`src/rtl/clk_pkg.sv`:
```
// Shared definitions for the clock front-end: button channel states, button
// indices and default timing constants.
package clk_pkg;

    typedef enum logic [1:0] {
        IDLE      = 2'd0,
        PRESS_CHK = 2'd1,
        HELD      = 2'd2,
        REL_CHK   = 2'd3
    } btn_state_t;

    localparam int BTN_UP     = 0;
    localparam int BTN_DOWN   = 1;
    localparam int BTN_MODIFY = 2;

    localparam int DEF_NUM_BTN         = 3;
    localparam int DEF_DEBOUNCE_CYCLES = 1_000_000;
    localparam int DEF_REPEAT_DELAY    = 50_000_000;
    localparam int DEF_REPEAT_PERIOD   = 20_000_000;
    localparam int DEF_SW_WIDTH        = 4;
    localparam logic [2:0] DEF_REPEAT_MASK = 3'b011;

    // Bits needed to hold 0..max_count, never less than one.
    function automatic int cnt_width(input int max_count);
        return (max_count < 1) ? 1 : $clog2(max_count + 1);
    endfunction

endpackage

```
`src/rtl/btn_debounce_ch.sv`:
```
// One already-synchronised button channel: debounce FSM with optional
// hold-to-repeat strobes.
//
// state     | meaning
// IDLE      | released, waiting for s=1
// PRESS_CHK | s=1 seen, counting stable-high cycles before accepting
// HELD      | press accepted, level=1, repeat counter running
// REL_CHK   | s=0 seen while held, counting stable-low cycles; repeat suspended
module btn_debounce_ch
    import clk_pkg::*;
#(
    parameter int DEBOUNCE_CYCLES = DEF_DEBOUNCE_CYCLES,
    parameter int REPEAT_DELAY    = DEF_REPEAT_DELAY,
    parameter int REPEAT_PERIOD   = DEF_REPEAT_PERIOD,
    parameter bit REPEAT_EN       = 1'b1
) (
    input  logic clk,
    input  logic rst_n,
    input  logic s,
    output logic level,
    output logic pulse
);

    localparam int DB_W  = cnt_width(DEBOUNCE_CYCLES - 1);
    localparam int RPT_W = cnt_width(REPEAT_DELAY - 1);
    localparam logic [DB_W-1:0]  DB_LAST    = DB_W'(DEBOUNCE_CYCLES - 1);
    localparam logic [RPT_W-1:0] RPT_LAST   = RPT_W'(REPEAT_DELAY - 1);
    localparam logic [RPT_W-1:0] RPT_RELOAD = RPT_W'(REPEAT_DELAY - REPEAT_PERIOD);

    btn_state_t       state, state_d;
    logic [DB_W-1:0]  db_cnt, db_cnt_d;
    logic [RPT_W-1:0] rpt_cnt, rpt_cnt_d;
    logic             level_d, pulse_d;

    always_ff @(posedge clk or negedge rst_n) begin
        if (!rst_n) begin
            state   <= IDLE;
            db_cnt  <= '0;
            rpt_cnt <= '0;
            level   <= 1'b0;
            pulse   <= 1'b0;
        end else begin
            state   <= state_d;
            db_cnt  <= db_cnt_d;
            rpt_cnt <= rpt_cnt_d;
            level   <= level_d;
            pulse   <= pulse_d;
        end
    end

    always_comb begin
        state_d   = state;
        db_cnt_d  = db_cnt;
        rpt_cnt_d = rpt_cnt;
        case (state)
            IDLE: begin
                if (s) begin
                    state_d  = PRESS_CHK;
                    db_cnt_d = '0;
                end
            end
            PRESS_CHK: begin
                if (!s) begin
                    state_d = IDLE;
                end else if (db_cnt == DB_LAST) begin
                    state_d   = HELD;
                    rpt_cnt_d = '0;
                end else begin
                    db_cnt_d = db_cnt + 1'b1;
                end
            end
            HELD: begin
                if (!s) begin
                    state_d  = REL_CHK;
                    db_cnt_d = '0;
                end else if (REPEAT_EN) begin
                    // Reloading keeps the counter inside 0..RPT_LAST, so it cannot wrap.
                    if (rpt_cnt == RPT_LAST) begin
                        rpt_cnt_d = RPT_RELOAD;
                    end else if (rpt_cnt < RPT_LAST) begin
                        rpt_cnt_d = rpt_cnt + 1'b1;
                    end
                end
            end
            REL_CHK: begin
                if (s) begin
                    state_d = HELD;
                end else if (db_cnt == DB_LAST) begin
                    state_d = IDLE;
                end else begin
                    db_cnt_d = db_cnt + 1'b1;
                end
            end
            default: state_d = IDLE;
        endcase
    end

    always_comb begin
        level_d = (state_d == HELD) || (state_d == REL_CHK);
        pulse_d = 1'b0;
        if (state == PRESS_CHK && s && db_cnt == DB_LAST) begin
            pulse_d = 1'b1;
        end else if (REPEAT_EN && state == HELD && s && rpt_cnt == RPT_LAST) begin
            pulse_d = 1'b1;
        end
    end

endmodule

```
`src/rtl/button_conditioner.sv`:
```
// Board button and mode-switch front end: 2-FF synchronisers plus one
// debounce/repeat channel per button.
module button_conditioner
    import clk_pkg::*;
#(
    parameter int NUM_BTN         = DEF_NUM_BTN,
    parameter int DEBOUNCE_CYCLES = DEF_DEBOUNCE_CYCLES,
    parameter int REPEAT_DELAY    = DEF_REPEAT_DELAY,
    parameter int REPEAT_PERIOD   = DEF_REPEAT_PERIOD,
    parameter logic [NUM_BTN-1:0] REPEAT_MASK = DEF_REPEAT_MASK,
    parameter int SW_WIDTH        = DEF_SW_WIDTH
) (
    input  logic                clk,
    input  logic                rst_n,
    input  logic [NUM_BTN-1:0]  btn_raw,
    input  logic [SW_WIDTH-1:0] sw_raw,
    output logic [NUM_BTN-1:0]  btn_level,
    output logic [NUM_BTN-1:0]  btn_pulse,
    output logic [SW_WIDTH-1:0] sw_sync
);

    logic [NUM_BTN-1:0]  btn_s1, btn_s2;
    logic [SW_WIDTH-1:0] sw_s1;

    always_ff @(posedge clk or negedge rst_n) begin
        if (!rst_n) begin
            btn_s1  <= '0;
            btn_s2  <= '0;
            sw_s1   <= '0;
            sw_sync <= '0;
        end else begin
            btn_s1  <= btn_raw;
            btn_s2  <= btn_s1;
            sw_s1   <= sw_raw;
            sw_sync <= sw_s1;
        end
    end

    for (genvar i = 0; i < NUM_BTN; i++) begin : g_ch
        btn_debounce_ch #(
            .DEBOUNCE_CYCLES (DEBOUNCE_CYCLES),
            .REPEAT_DELAY    (REPEAT_DELAY),
            .REPEAT_PERIOD   (REPEAT_PERIOD),
            .REPEAT_EN       (REPEAT_MASK[i])
        ) u_ch (
            .clk   (clk),
            .rst_n (rst_n),
            .s     (btn_s2[i]),
            .level (btn_level[i]),
            .pulse (btn_pulse[i])
        );
    end

endmodule

```
`config.mk`:
```
export PLATFORM = ihp-sg13g2
export DESIGN_NAME = button_conditioner
export DESIGN_NICKNAME = d
export VERILOG_FILES = /design/src/rtl/clk_pkg.sv /design/src/rtl/btn_debounce_ch.sv /design/src/rtl/button_conditioner.sv
export SDC_FILE = /design/constraint.sdc
export NUM_CORES = 1
export LEC_CHECK = 0
export BUFFER_PORTS_ARGS = -buffer_cell sg13g2_buf_2
export CORE_ASPECT_RATIO = 1.75
export CORE_UTILIZATION = 40
export DETAILED_ROUTE_END_ITERATION = 7
export GPL_TIMING_DRIVEN = 0
export PLACE_DENSITY = 0.63
export SLEW_MARGIN = 20
export SYNTH_ARGS = -nofsm -noshare
export SYNTH_HDL_FRONTEND = slang
export SYNTH_SLANG_ARGS = --single-unit
```
`constraint.sdc`:
```
create_clock -name clk -period 1.6 [get_ports clk]
set_input_delay 0.32 -clock clk [delete_from_list [all_inputs] [get_ports clk]]
set_output_delay 0.32 -clock clk [all_outputs]
set_load 0.01 [all_outputs]
```
`ihp-sg13g2_excerpts/config.mk`:
```
# Some lines of ihp-sg13g2/config.mk
# The design's config.mk overrides what is set with ?=.
export DONT_USE_CELLS += \
sg13g2_lgcp_1 \
sg13g2_sighold \
sg13g2_slgcp_1 \
sg13g2_dfrbp_2
export CORE_MARGIN ?= 17.5
export PLACE_DENSITY ?= 0.65
export MIN_ROUTING_LAYER    ?= Metal2
export MAX_ROUTING_LAYER    ?= Metal5
```
`ihp-sg13g2_excerpts/tech.lef`:
```
# Some lines of ihp-sg13g2/lef/sg13g2_tech.lef
LAYER Metal2
  TYPE ROUTING ;
  DIRECTION VERTICAL ;
  PITCH 0.48 ;
  WIDTH 0.20 ;
END Metal2
LAYER Metal3
  TYPE ROUTING ;
  DIRECTION HORIZONTAL ;
  PITCH 0.42 ;
  WIDTH 0.20 ;
END Metal3
LAYER Metal4
  TYPE ROUTING ;
  DIRECTION VERTICAL ;
  PITCH 0.48 ;
  WIDTH 0.20 ;
END Metal4
LAYER Metal5
  TYPE ROUTING ;
  DIRECTION HORIZONTAL ;
  PITCH 0.42 ;
  WIDTH 0.20 ;
END Metal5
# Some lines of ihp-sg13g2/lef/sg13g2_stdcell.lef
SITE CoreSite
  CLASS CORE ;
  SIZE 0.48 BY 3.78 ;
END CoreSite
```
`ihp-sg13g2_excerpts/setRC.tcl`:
```
# Some lines of ihp-sg13g2/setRC.tcl
# kohm/um and pF/um, for estimates until the routed wires are extracted.
set_layer_rc -layer Metal2 -resistance 2.53519E-03 -capacitance 1.69121E-04
set_layer_rc -layer Metal3 -resistance 1.54329E-03 -capacitance 1.82832E-04
set_layer_rc -layer Metal4 -resistance 6.31424E-04 -capacitance 1.66454E-04
set_layer_rc -layer Metal5 -resistance 6.84051E-04 -capacitance 8.57431E-05
set_wire_rc -signal -resistance 2.07259E-03 -capacitance 1.73072E-04
set_wire_rc -clock -resistance 2.48603E-03 -capacitance 1.44812E-04
```
`ihp-sg13g2_excerpts/cells.lib`:
```
/* Excerpt of the cell library that the flow read, with its values unchanged. It holds, for a
   selection of cell families, the type with the most total area after synthesis of the first run.
   It also covers part of the worst setup path after synthesis of the first run. Delay tables are
   given for some arcs of that path, cut to the rows and columns near its slews and loads. The other
   tables are samples, cut to their first index points. Other cells, attributes and tables are
   omitted. */
/* ihp-sg13g2/lib/sg13g2_stdcell_typ_1p20V_25C.lib */
library (sg13g2_stdcell_typ_1p20V_25C) {
  delay_model : table_lookup;
  capacitive_load_unit (1,pf);
  leakage_power_unit : "1pW";
  time_unit : "1ns";
  voltage_unit : "1V";
  input_threshold_pct_fall : 50;
  input_threshold_pct_rise : 50;
  nom_temperature : 25;
  nom_voltage : 1.2;
  output_threshold_pct_fall : 50;
  output_threshold_pct_rise : 50;
  slew_lower_threshold_pct_fall : 20;
  slew_lower_threshold_pct_rise : 20;
  slew_upper_threshold_pct_fall : 80;
  slew_upper_threshold_pct_rise : 80;
  operating_conditions (sg13g2_stdcell_typ_1p20V_25C) {
    process : 1;
    temperature : 25;
    voltage : 1.2;
  }
  lu_table_template (TIMING_DELAY_7x7ds1) {
    variable_1 : input_net_transition;
    variable_2 : total_output_net_capacitance;
  }
  power_lut_template (passive_POWER_7x1ds1) {
    variable_1 : input_transition_time;
  }
  cell (sg13g2_and3_1) {
    area : 12.7008;
    pin (X) {
      direction : "output";
      function : "(A*B*C)";
      timing () {
        related_pin : "B";
        timing_sense : positive_unate;
        timing_type : combinational;
        cell_rise (TIMING_DELAY_7x7ds1) {
          index_1 ("0.0186, 0.0966, 0.174");
          index_2 ("0.001, 0.0234, 0.039");
          values ( \
            "0.0991048, 0.174572, 0.218677", \
            "0.129781, 0.205969, 0.250111", \
            "0.152556, 0.230409, 0.27465" \
          );
        }
      }
    }
    pin (A) {
      direction : "input";
      capacitance : 0.00253572;
    }
    pin (B) {
      direction : "input";
      capacitance : 0.00251441;
    }
    pin (C) {
      direction : "input";
      capacitance : 0.00252248;
    }
  }
  cell (sg13g2_buf_8) {
    area : 23.5872;
    pin (X) {
      direction : "output";
      function : "A";
      timing () {
        related_pin : "A";
        timing_sense : positive_unate;
        timing_type : combinational;
        cell_fall (TIMING_DELAY_7x7ds1) {
          index_1 ("0.0966, 0.174");
          index_2 ("0.001, 0.1872");
          values ( \
            "0.100198, 0.166951", \
            "0.124937, 0.193854" \
          );
        }
      }
    }
    pin (A) {
      direction : "input";
      capacitance : 0.00856578;
    }
  }
  cell (sg13g2_dfrbpq_1) {
    area : 48.9888;
    cell_leakage_power : 510.516;
    pin (Q) {
      direction : "output";
      function : "IQ";
      timing () {
        related_pin : "CLK";
        timing_sense : non_unate;
        timing_type : rising_edge;
        cell_rise (TIMING_DELAY_7x7ds1) {
          index_1 ("0.0186, 0.0966");
          index_2 ("0.001, 0.0234");
          values ( \
            "0.156312, 0.221556", \
            "0.193883, 0.259702" \
          );
        }
      }
    }
    pin (CLK) {
      direction : "input";
      capacitance : 0.00276968;
      internal_power () {
        rise_power (passive_POWER_7x1ds1) {
          index_1 ("0.0186, 0.0966");
          values ( \
            "0.0110468, 0.0106605" \
          );
        }
      }
    }
    pin (D) {
      direction : "input";
      capacitance : 0.00141962;
    }
    pin (RESET_B) {
      direction : "input";
      capacitance : 0.00508666;
    }
    ff (IQ,IQN) {
      clear : "RESET_B'";
      clocked_on : "CLK";
      next_state : "D";
    }
  }
  cell (sg13g2_nand2_1) {
    area : 7.2576;
    cell_leakage_power : 81.2456;
    pin (Y) {
      direction : "output";
      function : "!(A*B)";
    }
    pin (A) {
      direction : "input";
      capacitance : 0.00288593;
    }
    pin (B) {
      direction : "input";
      capacitance : 0.00297812;
    }
  }
  cell (sg13g2_nand4_1) {
    area : 10.8864;
    pin (Y) {
      direction : "output";
      function : "!(A*B*C*D)";
      timing () {
        related_pin : "D";
        timing_sense : negative_unate;
        timing_type : combinational;
        cell_fall (TIMING_DELAY_7x7ds1) {
          index_1 ("0.0186, 0.0966");
          index_2 ("0.001, 0.0234");
          values ( \
            "0.0829563, 0.26089", \
            "0.108794, 0.289985" \
          );
        }
      }
    }
    pin (A) {
      direction : "input";
      capacitance : 0.00287103;
    }
    pin (B) {
      direction : "input";
      capacitance : 0.00301034;
    }
    pin (C) {
      direction : "input";
      capacitance : 0.00302907;
    }
    pin (D) {
      direction : "input";
      capacitance : 0.00299934;
    }
  }
  cell (sg13g2_nor2_1) {
    area : 7.2576;
    cell_leakage_power : 82.9235;
    pin (Y) {
      direction : "output";
      function : "!(A+B)";
    }
    pin (A) {
      direction : "input";
      capacitance : 0.00304068;
    }
    pin (B) {
      direction : "input";
      capacitance : 0.00291906;
    }
  }
  cell (sg13g2_o21ai_1) {
    area : 9.072;
    cell_leakage_power : 126.64;
    pin (Y) {
      direction : "output";
      function : "!((A1+A2)*B1)";
      timing () {
        related_pin : "A2";
        timing_sense : negative_unate;
        timing_type : combinational;
        cell_rise (TIMING_DELAY_7x7ds1) {
          index_1 ("0.0186, 0.0966");
          index_2 ("0.001, 0.0234");
          values ( \
            "0.0584838, 0.216364", \
            "0.0878974, 0.251992" \
          );
        }
      }
    }
    pin (A1) {
      direction : "input";
      capacitance : 0.00337155;
    }
    pin (A2) {
      direction : "input";
      capacitance : 0.0033406;
    }
    pin (B1) {
      direction : "input";
      capacitance : 0.00320963;
    }
  }
  cell (sg13g2_or4_2) {
    area : 16.3296;
    pin (X) {
      direction : "output";
      function : "(A+B+C+D)";
      timing () {
        related_pin : "A";
        timing_sense : positive_unate;
        timing_type : combinational;
        cell_fall (TIMING_DELAY_7x7ds1) {
          index_1 ("0.0966, 0.174");
          index_2 ("0.001, 0.0468");
          values ( \
            "0.257882, 0.363022", \
            "0.277402, 0.382876" \
          );
        }
      }
    }
    pin (A) {
      direction : "input";
      capacitance : 0.00256792;
    }
    pin (B) {
      direction : "input";
      capacitance : 0.00249513;
    }
    pin (C) {
      direction : "input";
      capacitance : 0.0024635;
    }
    pin (D) {
      direction : "input";
      capacitance : 0.00237806;
    }
  }
  cell (sg13g2_xnor2_1) {
    area : 14.5152;
    cell_leakage_power : 194.767;
    pin (Y) {
      direction : "output";
      function : "!(A^B)";
    }
    pin (A) {
      direction : "input";
      capacitance : 0.00562179;
    }
    pin (B) {
      direction : "input";
      capacitance : 0.00508831;
    }
  }
}
```
# ---- After elaboration in Yosys (flattened, before gate mapping)
# Index checks and enable logic that the tools add are counted.
dict set report op_classes {
  add_sub_neg 5
  magnitude_cmp 2
  n_eq_ne 38
  muxes 56
  n_reduce_logical 23
}
# cell count
set op_table {}
lappend op_table {{$mux W20} 15}
lappend op_table {{$mux W26} 10}
lappend op_table {{$pmux W20 S4} 3}
lappend op_table {{$pmux W26 S2} 2}
lappend op_table {{$add A20 B1 Y20 const B} 3}
lappend op_table {{$eq A20 B20 Y1 const B} 3}
lappend op_table {{$add A26 B1 Y26 const B} 2}
lappend op_table {{$eq A26 B26 Y1 const B} 2}
lappend op_table {{$lt A26 B26 Y1 const B} 2}
lappend op_table {{$mux W2} 18}
lappend op_table {{$ne A2 B2 Y1 const B} 14}
lappend op_table {{$eq A2 B2 Y1 const B} 12}
lappend op_table {{$pmux W2 S4} 3}
lappend op_table {{$reduce_and A4 Y1} 3}
lappend op_table {{$logic_and A1 B1 Y1} 10}
lappend op_table {{$reduce_and A5 Y1} 2}
lappend op_table {{$eq A2 B1 Y1 const B} 3}
lappend op_table {{$logic_not A2 Y1} 3}
lappend op_table {{$ne A3 B1 Y1 const B} 2}
lappend op_table {{$mux W1} 5}
lappend op_table {{$ne A2 B1 Y1 const B} 2}
lappend op_table {{$reduce_bool A2 Y1} 2}
lappend op_table {{$logic_or A1 B1 Y1} 3}
dict set report word_totals {
  register_bits 138
  inputBits 9
  output_inout_bits 10
}

# ---- Logic depth before layout (Yosys ltp)
# Gate-level depths: netlist of the first run.
dict set report depth {
  word_depth 6
  ltp_mapped 11
  ltp_nobuf 8
}

# ---- By module
# Synthesis of the first run repeated with hierarchy kept, for this count alone.
dict set report hier_totals {
  cells_unflattened 826
  hier_area_um2 13159.7
}
# mod n_inst cells_each area_each_um2 seq_area_each_um2
set by_module_without_submodules {}
lappend by_module_without_submodules {{btn_debounce_ch at g_ch[0].u_ch} 1 331 5089.3 2400.5}
lappend by_module_without_submodules {{btn_debounce_ch at g_ch[1].u_ch} 1 334 5067.5 2400.5}
lappend by_module_without_submodules {{btn_debounce_ch at g_ch[2].u_ch} 1 147 2317.0 1126.7}
lappend by_module_without_submodules {button_conditioner 1 14 685.8 685.8}

# ---- Least setup slack after synthesis of the first run
# Ideal clock, no wire load.
dict set report synth_path {
  path_kind {reg-to-reg}
  start {register g_ch[0].u_ch.db_cnt[0]}
  end {register g_ch[0].u_ch.rpt_cnt[10]}
  setup_ns 0.124
  arrival_ns 1.442
  required_ns 1.476
  slack_ns 0.034
  stages_incl_launch_ff 11
  n_path_buf 3
  synth_period_minus_slack_ns 1.566
  path_cell_list {dfrbpq_1 > and3_1 > buf_8 > nand4_1 > or4_2 > o21ai_1 > buf_4 > nand2_2 > buf_8 > o21ai_1 > o21ai_1}
}
dict set report synth_via {
  elab_chain_len 3
}
# element line
set synth_rtl {}
lappend synth_rtl {{start: declaration} btn_debounce_ch.sv:31} ;# logic [DB_W-1:0] db_cnt, db_cnt_d;
lappend synth_rtl {{start signal: assignment} btn_debounce_ch.sv:44} ;# db_cnt <= db_cnt_d;
lappend synth_rtl {{$eq A20 B20 Y1} btn_debounce_ch.sv:65} ;# end else if (db_cnt == DB_LAST) begin
lappend synth_rtl {{$ne A2 B1 Y1 (no source line)} --}
lappend synth_rtl {{$reduce_and A5 Y1 (no source line)} --}
lappend synth_rtl {{end signal: assignment} btn_debounce_ch.sv:45} ;# rpt_cnt <= rpt_cnt_d;
lappend synth_rtl {{end: declaration} btn_debounce_ch.sv:32} ;# logic [RPT_W-1:0] rpt_cnt, rpt_cnt_d;
# No other way between the ends.
# A chain may end at the register's enable or synchronous reset.

# ---- Worst setup path in the final report of the first run
dict set report layout_path {
  start {register g_ch[0].u_ch.db_cnt[1]}
  end {register g_ch[0].u_ch.rpt_cnt[18]}
}
# The elaborated chain is that of the path after synthesis.

# ---- The excerpt's cells in the synthesized netlist of the first run
# cell_type count total_area_um2
set synth_cells_by_type {}
lappend synth_cells_by_type {dfrbpq_1 135 6613.5}
lappend synth_cells_by_type {nor2_1 94 682.2}
lappend synth_cells_by_type {o21ai_1 58 526.2}
lappend synth_cells_by_type {xnor2_1 34 493.5}
lappend synth_cells_by_type {nand2_1 61 442.7}
lappend synth_cells_by_type {nand4_1 28 304.8}
lappend synth_cells_by_type {and3_1 11 139.7}
lappend synth_cells_by_type {buf_8 3 70.8}
lappend synth_cells_by_type {or4_2 1 16.3}
lappend synth_cells_by_type {{types not in the excerpt (25)} 351 3501.3}
lappend synth_cells_by_type {{all cells} 776 12791.1}

# ---- Cell delays on the worst setup path before layout of the first run
# Ideal clock, no wire load.
dict set report synth_path_start {
  path_kind {reg-to-reg}
  launch_clock_arrival_ns 0.0000
}
# cell_type arc edges input_transition_ns fanout load_pF arc_delay_ns out_arrival_ns
set synth_path_arcs {}
lappend synth_path_arcs {dfrbpq_1 CLK->Q rise->rise 0.0000 5 0.0150 0.1880 0.1880}
lappend synth_path_arcs {and3_1 B->X rise->rise 0.0708 1 0.0087 0.1458 0.3338}
lappend synth_path_arcs {buf_8 A->X rise->rise 0.0543 5 0.0148 0.0786 0.4124}
lappend synth_path_arcs {nand4_1 D->Y rise->fall 0.0227 4 0.0114 0.1668 0.5792}
lappend synth_path_arcs {or4_2 A->X fall->fall 0.1638 3 0.0089 0.2929 0.8722}
lappend synth_path_arcs {o21ai_1 A2->Y fall->rise 0.0622 1 0.0039 0.0955 0.9677}
lappend synth_path_arcs {buf_4 A->X rise->rise 0.0806 8 0.0251 0.1240 1.0916}
lappend synth_path_arcs {nand2_2 A->Y rise->fall 0.0442 8 0.0302 0.1031 1.1947}
lappend synth_path_arcs {buf_8 A->X fall->fall 0.1018 10 0.0322 0.1131 1.3078}
lappend synth_path_arcs {o21ai_1 A1->Y fall->rise 0.0303 1 0.0033 0.0873 1.3950}
lappend synth_path_arcs {o21ai_1 B1->Y rise->fall 0.0737 1 0.0014 0.0473 1.4423}
dict set report synth_capture {
  arrival_ns 1.4423
  required_ns 1.4762
  slack_ns 0.0338
}

==> results.cfg, run 1 <==
[global_route]
grtUsagemetal2_pct = 20.39
grt-ovfl-total = 0
grt_util_all_layers_pct = 7.061
busiest_layer = Metal2
grt.metal3_usage_pct = 8.881
first_global_vias = 5831
grt_pass1_wl_um = 37660
antenna_found_initial = 0
metal4_usage_pct = 0.2233
grt_max_degree = 17

[clock_network]
root_buffer = buf_8
path_clk_slew_ns = 0.03
cts_sinks = 135
cts_max_path_buffers = 3
htreeDepth = 5
cts_buffers = 49
cts_tree = done
clock_latency_ns = 0.37

[sta]
hold_viol_final = 0
finClkSkew_ns = 0.01067
min_period_over_period_pct = 100.9
drv_slew = 0
rsz0062_at_grt = true
worst_hold_slack_ns = 0.04490
drv_fanout = 1
tightest_slew_ns = 0.2775
fin_setup_tns_ns = -0.04617
setup_viol = 6
fmax_mhz = 619.5
max_slew_margin_pct = 88.93
final.min_clock_period_ns = 1.614
setup_slack_ns = -0.01429

[floorplanning]
die_x_um = 170.2
io_pins = 19
taps = 0
dieArea_sq_um = 46210
start_util_pct = 40.47
core_sq_um = 31610
die_h_um = 271.6
num_rows = 62

[routing]
ant_nets = 0
routed_wl_um = 24110
wl_metal3_um = 8473
wl_per_cell_um = 24.73
via_per_inst = 6.232
metal4WireLength_um = 1206
vias = 6076
metal2_length_um = 14430
drcViolationCount = 0
firstDrtPassIters = 4
drtIter0Drc = 372

[setup_path]
required_ns = 1.85
cp_common_cell = a21o_1
critPathKind = reg2reg
path_cells = and3_1 -> buf_8 -> nand4_1 -> or4_2 -> o21ai_1 -> buf_4 -> nand2_2 -> buf_2 -> a21o_1 -> a21o_1
crit_arrival_ns = 1.86
cp-end-kind = register
slowest_delay_ns = 0.30
cp_slowest_cell = or4_2
start_kind = register
cp_max_fo = 6

[finish]
final_nets = 979
layout_commonest_cell = buf_1
layout_common_cells = buf_1, dfrbpq_1, nor2_1
final_cells = 975
syn2layout_area_growth_pct = 25.26
finish.utilization_pct = 50.69
seq_area_sq_um = 6643
drive_gt1_share_pct = 17.95
nFillCells = 1792
antennaDiodeCount = 0
multiInputGateArea_sq_um = 5813

[placement]
dp.cells = 833
gp_congestion = 0.4663
port_buffers = 18
dpl_worst_slack_ns = -0.4682
dp_hpwl_um = 15930

[yosys]
netlist_area_sq_um = 12790
avgSynthCellArea_sq_um = 16.48
ys.flop_type = dfrbpq_1
syn-num-nets = 785
synthCells = 776
yosys_warnings = 1
ys_seq_elements = 135
synth_cell_type_count = 34
yosysSeqAreaShare_pct = 51.70

[status]
violations = max-fanout violations, negative setup slack
status = complete, but fails checks

[power]
power.density_nw_per_um2 = 568.4
vdd.ir_drop.worst_v = 0.01692
leakagePower_nw = 1073

[job]
max-cap-violations = 0

[worst_hold_path]
min_path_type = in2reg
==> kinds of logic after synthesis <==
kind of cell | after synthesis | synth area share (%)
and+or+nand+nor | 371 | 26.50
DFF | 135 | 51.70
AOI/OAI and AO/OA | 114 | 8.749
buffers and inverters | 89 | 5.277
xor gates and xnor gates | 61 | 6.922
muxes | 6 | 0.8511
==> path summary, 6_finish.rpt <==
path | endpoint | start | cells after the start | slack, ns
worst max-delay path | g_ch[0].u_ch.rpt_cnt[18]$_DFFE_PN0P_ | g_ch[0].u_ch.db_cnt[1]$_DFFE_PN0P_ | 10 | -0.01
worst min-delay path | btn_s1[1]$_DFF_PN0_ | btn_raw[1] | 1 | 0.04
worst max register to register | g_ch[0].u_ch.rpt_cnt[18]$_DFFE_PN0P_ | g_ch[0].u_ch.db_cnt[1]$_DFFE_PN0P_ | 10 | -0.01
worst min register to register | btn_s2[2]$_DFF_PN0_ | btn_s1[2]$_DFF_PN0_ | 0 | 0.19
max in group asynchronous | btn_s2[1]$_DFF_PN0_ | rst_n | 5 | 0.61
min in group asynchronous | g_ch[2].u_ch.level$_DFF_PN0_ | rst_n | 3 | 0.50
==> where the power goes <==
| group | total [mW] | switching, mW | internal (mW) |
|---|---|---|---|
| logic | 0.194 | 0.121 | 0.0733 |
| registers | 4.68 | 0.0336 | 4.64 |
| clock network | 4.24 | 1.26 | 2.97 |
==> stage by stage <==
step / instance area, sq um / total power [mW]
after floorplan: 12790 / 4.790
after global placement: 12950 / 4.883
after detailed placement: 13240 / 4.891
after CTS: 15410 / 9.142
after global routing: 16020 / 9.351
final: 16020 / 9.107
==> worst max-delay path: cells and delay by family (launching register included) <==
family                 cells  cell delay (ns)
and+or+nand+nor            4             0.64
buffers and inverters      3             0.33
AOI/OAI and AO/OA          3             0.33
DFF                        1             0.19
==> layer usage <==
metal / vias up / share of wire (%)
Metal1: 3161 / -
Metal2: 2754 / 60
Metal3: 161 / 35
Metal4: 0 / 5.0
Metal5: - / 0
==> repair_timing <==
item                                    4_1_cts  5_1_grt
endpoints found under the setup margin       87       83
hold buffers                                  0        0
setup buffers                                51       51
pin swaps                                    24       57
gates cloned                                  0        0
resized for setup                            58       51
==> synthesized netlist by cell type, drive strengths merged, types with 4 or more instances <==
cell type | count | share of area [%]
or4 | 4 | 0.47
mux2 | 6 | 0.85
nor3 | 29 | 2.2
nand4 | 28 | 2.4
and3 | 11 | 1.1
a21o | 16 | 1.6
nor4 | 18 | 1.6
a21oi | 27 | 1.9
nor2 | 95 | 5.4
and4 | 17 | 1.9
a22oi | 12 | 1.0
inv | 37 | 1.6
nand2b | 17 | 1.2
xnor2 | 34 | 3.9
xor2 | 27 | 3.1
dfrbpq | 135 | 52
o21ai | 58 | 4.1
or3 | 4 | 0.40
nand3 | 37 | 2.6
or2 | 9 | 0.64
nor2b | 11 | 0.78
buf | 52 | 3.7
nand3b | 6 | 0.60
nand2 | 62 | 3.5
and2 | 23 | 1.6
==> area by class of cell <==
class	count	area share [%]
buffer	43	2.661
clock buffer	49	9.387
clock inverter	7	0.2378
inverter	37	1.268
multi-input combinational	552	36.28
sequential	135	41.46
timing repair buffer	152	8.708
==> flip-flops by register name, indices dropped and copies added, names as in the netlist <==
name,count
g_ch.u_ch.pulse,3
sw_s1,4
sw_sync,4
g_ch.u_ch.rpt_cnt,52
g_ch.u_ch.level,3
btn_s2,3
g_ch.u_ch.state,3
g_ch.u_ch.db_cnt,60
btn_s1,3
Power figures use the tool's default switching activity.
==> run 2: changes to the inputs <==
==> constraint.sdc (replaced) <==
create_clock -name clk -period 1.45 [get_ports clk]
set_input_delay 0.29 -clock clk [delete_from_list [all_inputs] [get_ports clk]]
set_output_delay 0.29 -clock clk [all_outputs]
set_load 0.01 [all_outputs]
==> results.cfg, run 2 (synthesized netlist as in run 1, its figures left out) <==
[finish]
final_nets = 1031
top_register = g_ch.u_ch.db_cnt
layout_commonest_cell = buf_1
syn2layout_area_growth_pct = 33.33
reg_top3 = g_ch.u_ch.db_cnt (60), g_ch.u_ch.rpt_cnt (52)
drive_gt1_share_pct = 25.46
finish.utilization_pct = 53.95
largest_reg_flops = 60
design_area_sq_um = 17060
antennaDiodeCount = 0
layout_common_cells = buf_1, dfrbpq_1, nor2_1
final_cells = 1029

[setup_path]
critPathKind = reg2reg
start_kind = register
r2r-end = g_ch[1].u_ch.rpt_cnt[6]$_DFFE_PN0P_
timing.rr.start = g_ch[1].u_ch.db_cnt[6]$_DFFE_PN0P_
reg2regPathDepth = 10
rrSetupSlack_ns = -0.18
cp_max_fo = 8
cp-end-kind = register
required_ns = 1.70
cp-startpoint = g_ch[1].u_ch.db_cnt[6]$_DFFE_PN0P_
crit_end = g_ch[1].u_ch.rpt_cnt[6]$_DFFE_PN0P_
crit_arrival_ns = 1.87

[worst_hold_path]
min_path_type = reg2reg

[power]
vdd.ir_drop.worst_v = 0.01696
power.density_nw_per_um2 = 593.2
leakagePower_nw = 1041

[clock_network]
clock_latency_ns = 0.37
cts_tree = done
cts_buffers = 49
htreeDepth = 5
cts_sinks = 135
cts_max_path_buffers = 3
root_buffer = buf_8
path_clk_slew_ns = 0.03

[sta]
max_slew_margin_pct = 87.74
setup_viol = 40
finClkSkew_ns = 0.01649
setup_slack_ns = -0.1770
min_period_over_period_pct = 112.2
hold_viol_final = 0
final.min_clock_period_ns = 1.627
drv_fanout = 1
fmax_mhz = 614.6
rsz0062_at_grt = true
drv_slew = 0
tightest_slew_ns = 0.3075

[routing]
drtIter0Drc = 419
ant_nets = 0
metal2_length_um = 15040
drcViolationCount = 0
routed_wl_um = 25870
metal4WireLength_um = 1558
wl_metal3_um = 9265
vias = 6508
firstDrtPassIters = 4
via_per_inst = 6.325
wl_per_cell_um = 25.14

[job]
max-cap-violations = 0

[floorplanning]
dieArea_sq_um = 46210
die_x_um = 170.2
core_sq_um = 31610
io_pins = 19
die_h_um = 271.6
start_util_pct = 40.47
taps = 0
num_rows = 62

[global_route]
grt_util_all_layers_pct = 7.538
first_global_vias = 6219
grt_pass1_wl_um = 40140
grt_max_degree = 17
antenna_found_initial = 0
grt-ovfl-total = 0

[placement]
gp_congestion = 0.4600
port_buffers = 18
dp_hpwl_um = 16200
dp.cells = 833
postPlaceCellArea_sq_um = 13260
dpl_worst_slack_ns = -0.6201

[status]
violations = max-fanout violations, negative setup slack
status = complete, but fails checks
-- run 2: changes by cell type in the layout (fill, tap and decap cells not counted), sizes merged --
cell         before  now
buf             244  291
dlygate4sd3       0    7
-- run 2: worst max-delay path: stages (launching register included) --
cell and delay [ns]:
dfrbpq_1 0.28, nor4_2 0.23, and4_2 0.24, o21ai_1 0.08
buf_2 0.11, buf_8 0.09, buf_16 0.08, buf_8 0.07
nor4_2 0.16, xnor2_1 0.13, nor2_1 0.05
-- run 2: layer usage --
| layer | up-vias | track usage (%) | part of all wire [%] |
|---|---|---|---|
| Metal1 | 3269 | - | - |
| Metal2 | 3017 | 21.56 | 58 |
| Metal3 | 222 | 9.618 | 36 |
| Metal4 | 0 | 0.2718 | 6.0 |
| Metal5 | - | 0 | 0 |
-- run 2: worst min path at each step --
stage,start,endpoint,slack [ns],cells past startpoint
floorplan,btn_s1[0]$_DFF_PN0_,btn_s2[0]$_DFF_PN0_,0.18,0
global placement,sw_s1[3]$_DFF_PN0_,sw_sync[3]$_DFF_PN0_,0.19,0
detailed placement,sw_s1[1]$_DFF_PN0_,sw_sync[1]$_DFF_PN0_,0.19,0
CTS,sw_raw[0],sw_s1[0]$_DFF_PN0_,0.003,1
global route,sw_s1[1]$_DFF_PN0_,sw_sync[1]$_DFF_PN0_,0.20,0
finish,btn_s1[0]$_DFF_PN0_,btn_s2[0]$_DFF_PN0_,0.19,0
-- run 2: power by group --
group | switching (mW) | internal [mW]
Combinational | 0.151 | 0.109
Clock | 1.40 | 3.30
Sequential | 0.0347 | 5.13
Total | 1.58 | 8.53
-- run 2: cell type report --
cell class | instances | area (sq um)
clock buffer | 51 | 1519
inverter | 37 | 203.2
buffer | 31 | 370.1
sequential | 135 | 6675
timing repair buffer | 216 | 2230
clock inverter | 7 | 38.10
multi-input combinational | 552 | 6020
fill | 1666 | 14560
-- run 2: through the flow --
step,setup TNS (ns),power (mW),hold slack [ns]
2_1_floorplan,-0.2792,5.287,0.1836
3_3_place_gp,-120.66,5.390,0.1854
3_5_place_dp,-28.95,5.399,0.1865
4_1_cts,-1.623,10.13,0.002801
5_1_grt,-8.298,10.39,0.1960
6_report,-2.379,10.12,0.1939
-- run 2: what timing repair did --
action	in CTS	in global routing
setup buffers	114	64
endpoints found under the hold margin	4	3
hold buffers	4	3
setup endpoints to repair	104	101
resized for setup	126	94
pin swaps	65	98
cloned	0	0
==> run 3: changes to the inputs <==
--- a/config.mk
+++ b/config.mk
@@ -14,4 +14,5 @@
 export SLEW_MARGIN = 20
 export SYNTH_ARGS = -nofsm -noshare
 export SYNTH_HDL_FRONTEND = slang
+export SYNTH_HIERARCHICAL = 1
 export SYNTH_SLANG_ARGS = --single-unit
==> results.cfg, run 3 <==
[status]
status = complete, but fails checks
violations = max-fanout violations, negative setup slack

[yosys]
netlist_area_sq_um = 13160
synth_cell_type_count = 34
synth_top_area_cell = dfrbpq_1
yosys_warnings = 6
yosysSeqAreaShare_pct = 50.26
yosysMostFrequentCell = dfrbpq_1
ys.flop_type = dfrbpq_1
avgSynthCellArea_sq_um = 15.93
syn-num-nets = 835
synthCells = 826
synthTopCellsByArea = dfrbpq_1, o21ai_1, nor2_1
ys_seq_elements = 135
synth_commonest_cells = dfrbpq_1, o21ai_1, nor2_1
synth_top_area_share_pct = 50.26

[routing]
metal4WireLength_um = 1891
drcViolationCount = 0
wl_metal3_um = 9562
ant_nets = 0
via_per_inst = 6.439
firstDrtPassIters = 5
routed_wl_um = 27980
wl_per_cell_um = 25.44
vias = 7083
metal2_length_um = 16520
drtIter0Drc = 505

[sta]
setup_viol = 56
finClkSkew_ns = 0.007082
drv_fanout = 1
tightest_slew_ns = 0.3563
max_slew_margin_pct = 85.79
fmax_mhz = 626.2
min_period_over_period_pct = 110.1
rsz0062_at_grt = true
hold_viol_final = 0
final.min_clock_period_ns = 1.597
worst_hold_slack_ns = 0.1896
drv_slew = 0
setup_slack_ns = -0.1469

[placement]
dp_hpwl_um = 17810
port_buffers = 18
dpl_worst_slack_ns = -0.5908
gp_congestion = 0.4542

[global_route]
first_global_vias = 6685
grtUsagemetal2_pct = 22.47
busiest_layer = Metal2
antenna_found_initial = 0
grt_util_all_layers_pct = 7.846
grt.metal3_usage_pct = 9.688
grt_pass1_wl_um = 43650
grt_max_degree = 17
grt-ovfl-total = 0
metal4_usage_pct = 0.4042

[setup_path]
start_kind = register
critPathKind = reg2reg
critPathBufInv = 3
cp_slowest_cell = or4_1
cp_top_family = simple AND/OR/NAND/NOR gates
required_ns = 1.68
path_cells = nor2b_2 -> nand4_1 -> or4_1 -> or2_1 -> o21ai_1 -> buf_4 -> buf_8 -> buf_16 -> nand3_1 -> a21oi_1
rrSetupSlack_ns = -0.15
cp_max_fo = 6
cp-end-kind = register
slowest_delay_ns = 0.27
crit_arrival_ns = 1.83

[floorplanning]
dieArea_sq_um = 47320
io_pins = 19
die_h_um = 274.9
core_sq_um = 32580
start_util_pct = 40.40
taps = 0
die_x_um = 172.1
num_rows = 63

[power]
p_int_mw = 8.610
switching_share_pct = 16.03
clkPwrFrac_pct = 45.6
power.density_nw_per_um2 = 580.7
p_sw_mw = 1.643
leakagePower_nw = 1064
p_comb_share_pct = 3.4
total_power_mw = 10.25
vdd.ir_drop.worst_v = 0.02308
pwr-share-seq_pct = 51.0

[finish]
syn2layout_area_growth_pct = 34.18
layout_commonest_cell = buf_1
final_nets = 1104
drive_gt1_share_pct = 23.64
largest_reg_flops = 60
top_register = g_ch.u_ch/db_cnt
nFillCells = 1767
antennaDiodeCount = 0
layout_common_cells = buf_1, o21ai_1, dfrbpq_1
reg_top3 = g_ch.u_ch/db_cnt (60), g_ch.u_ch/rpt_cnt (52)

[clock_network]
cts_buffers = 49
htreeDepth = 5
path_clk_slew_ns = 0.03
cts_max_path_buffers = 3
cts_tree = done
root_buffer = buf_8
cts_sinks = 135
clock_latency_ns = 0.37

[worst_hold_path]
min_path_type = reg2reg

[job]
max-cap-violations = 0
[run 3: changes by cell type in the layout (fill, tap and decap cells not counted), moves of 10 or more]
cell / change
o21ai_1: +54
a21oi_1: +26
xnor2_1: -23
nor2_1: -17
buf_1: -16
inv_1: +16
nand2_1: +14
nor3_1: +14
xor2_1: -14
nor4_1: +10
[run 3: per-stage QoR]
step | instances | instance area [sq um] | utilization [%] | setup TNS (ns)
3_3_place_gp | 844 | 13400 | 41.14 | -129.15
6_report | 1100 | 17660 | 54.20 | -5.168
4_1_cts | 1063 | 16860 | 51.75 | -1.676
3_5_place_dp | 889 | 13730 | 42.14 | -35.85
2_1_floorplan | 826 | 13240 | - | -0.3137
5_1_grt | 1100 | 17660 | 54.20 | -11.92
[run 3: metal layers]
layer / part of all wire, % / vias up
Metal1: - / 3567
Metal2: 59 / 3228
Metal3: 34 / 286
Metal4: 6.8 / 2
Metal5: 0.039 / -
[run 3: repair_timing]
item | 4_1_cts | 5_1_grt
pin swaps | 70 | 63
setup buffers | 121 | 47
hold endpoints to repair | 7 | 0
hold buffers | 7 | 0
gates cloned | 0 | 0
gates resized for setup | 123 | 84
endpoints found under the setup margin | 90 | 90
[run 3: power groups by stage]
stage	Sequential, mW	Combinational (mW)	Clock [mW]
after detailed placement	5.25	0.247	0
after global routing	5.24	0.383	4.93
after global placement	5.27	0.217	0
final	5.23	0.349	4.67
after CTS	5.23	0.279	4.72
after floorplan	5.24	0.127	0
[run 3: final timing paths]
kind,endpoint,depth (start not counted),start
setup / recovery,g_ch[1].u_ch/rpt_cnt[12]$_DFFE_PN0P_,10,g_ch[1].u_ch/db_cnt[14]$_DFFE_PN0P_
hold reg to reg,sw_sync[1]$_DFF_PN0_,0,sw_s1[1]$_DFF_PN0_
setup reg to reg,g_ch[1].u_ch/rpt_cnt[12]$_DFFE_PN0P_,10,g_ch[1].u_ch/db_cnt[14]$_DFFE_PN0P_
max in group asynchronous,g_ch[1].u_ch/rpt_cnt[9]$_DFFE_PN0P_,5,rst_n
min in group asynchronous,g_ch[1].u_ch/db_cnt[18]$_DFFE_PN0P_,3,rst_n
hold / removal,sw_sync[1]$_DFF_PN0_,0,sw_s1[1]$_DFF_PN0_
[run 3: cell type report]
cell class	instances	area (sq um)	share of cell area, %
Inverter	55	315.7	1.788
Multi-Input combinational cell	603	6214	35.19
Clock buffer	49	1504	8.518
Buffer	26	457.2	2.589
Clock inverter	7	38.10	0.2158
Sequential cell	135	6690	37.89
Timing Repair Buffer	225	2439	13.81
[run 3: logic make-up after synthesis]
group	count (synthesis)	share of synthesized area, %
AO/OA/AOI/OAI	193	13.98
XOR/XNOR	24	2.647
buffers and inverters	88	4.950
flip-flops	135	50.26
multiplexers	11	1.517
AND/OR/NAND/NOR	375	26.65
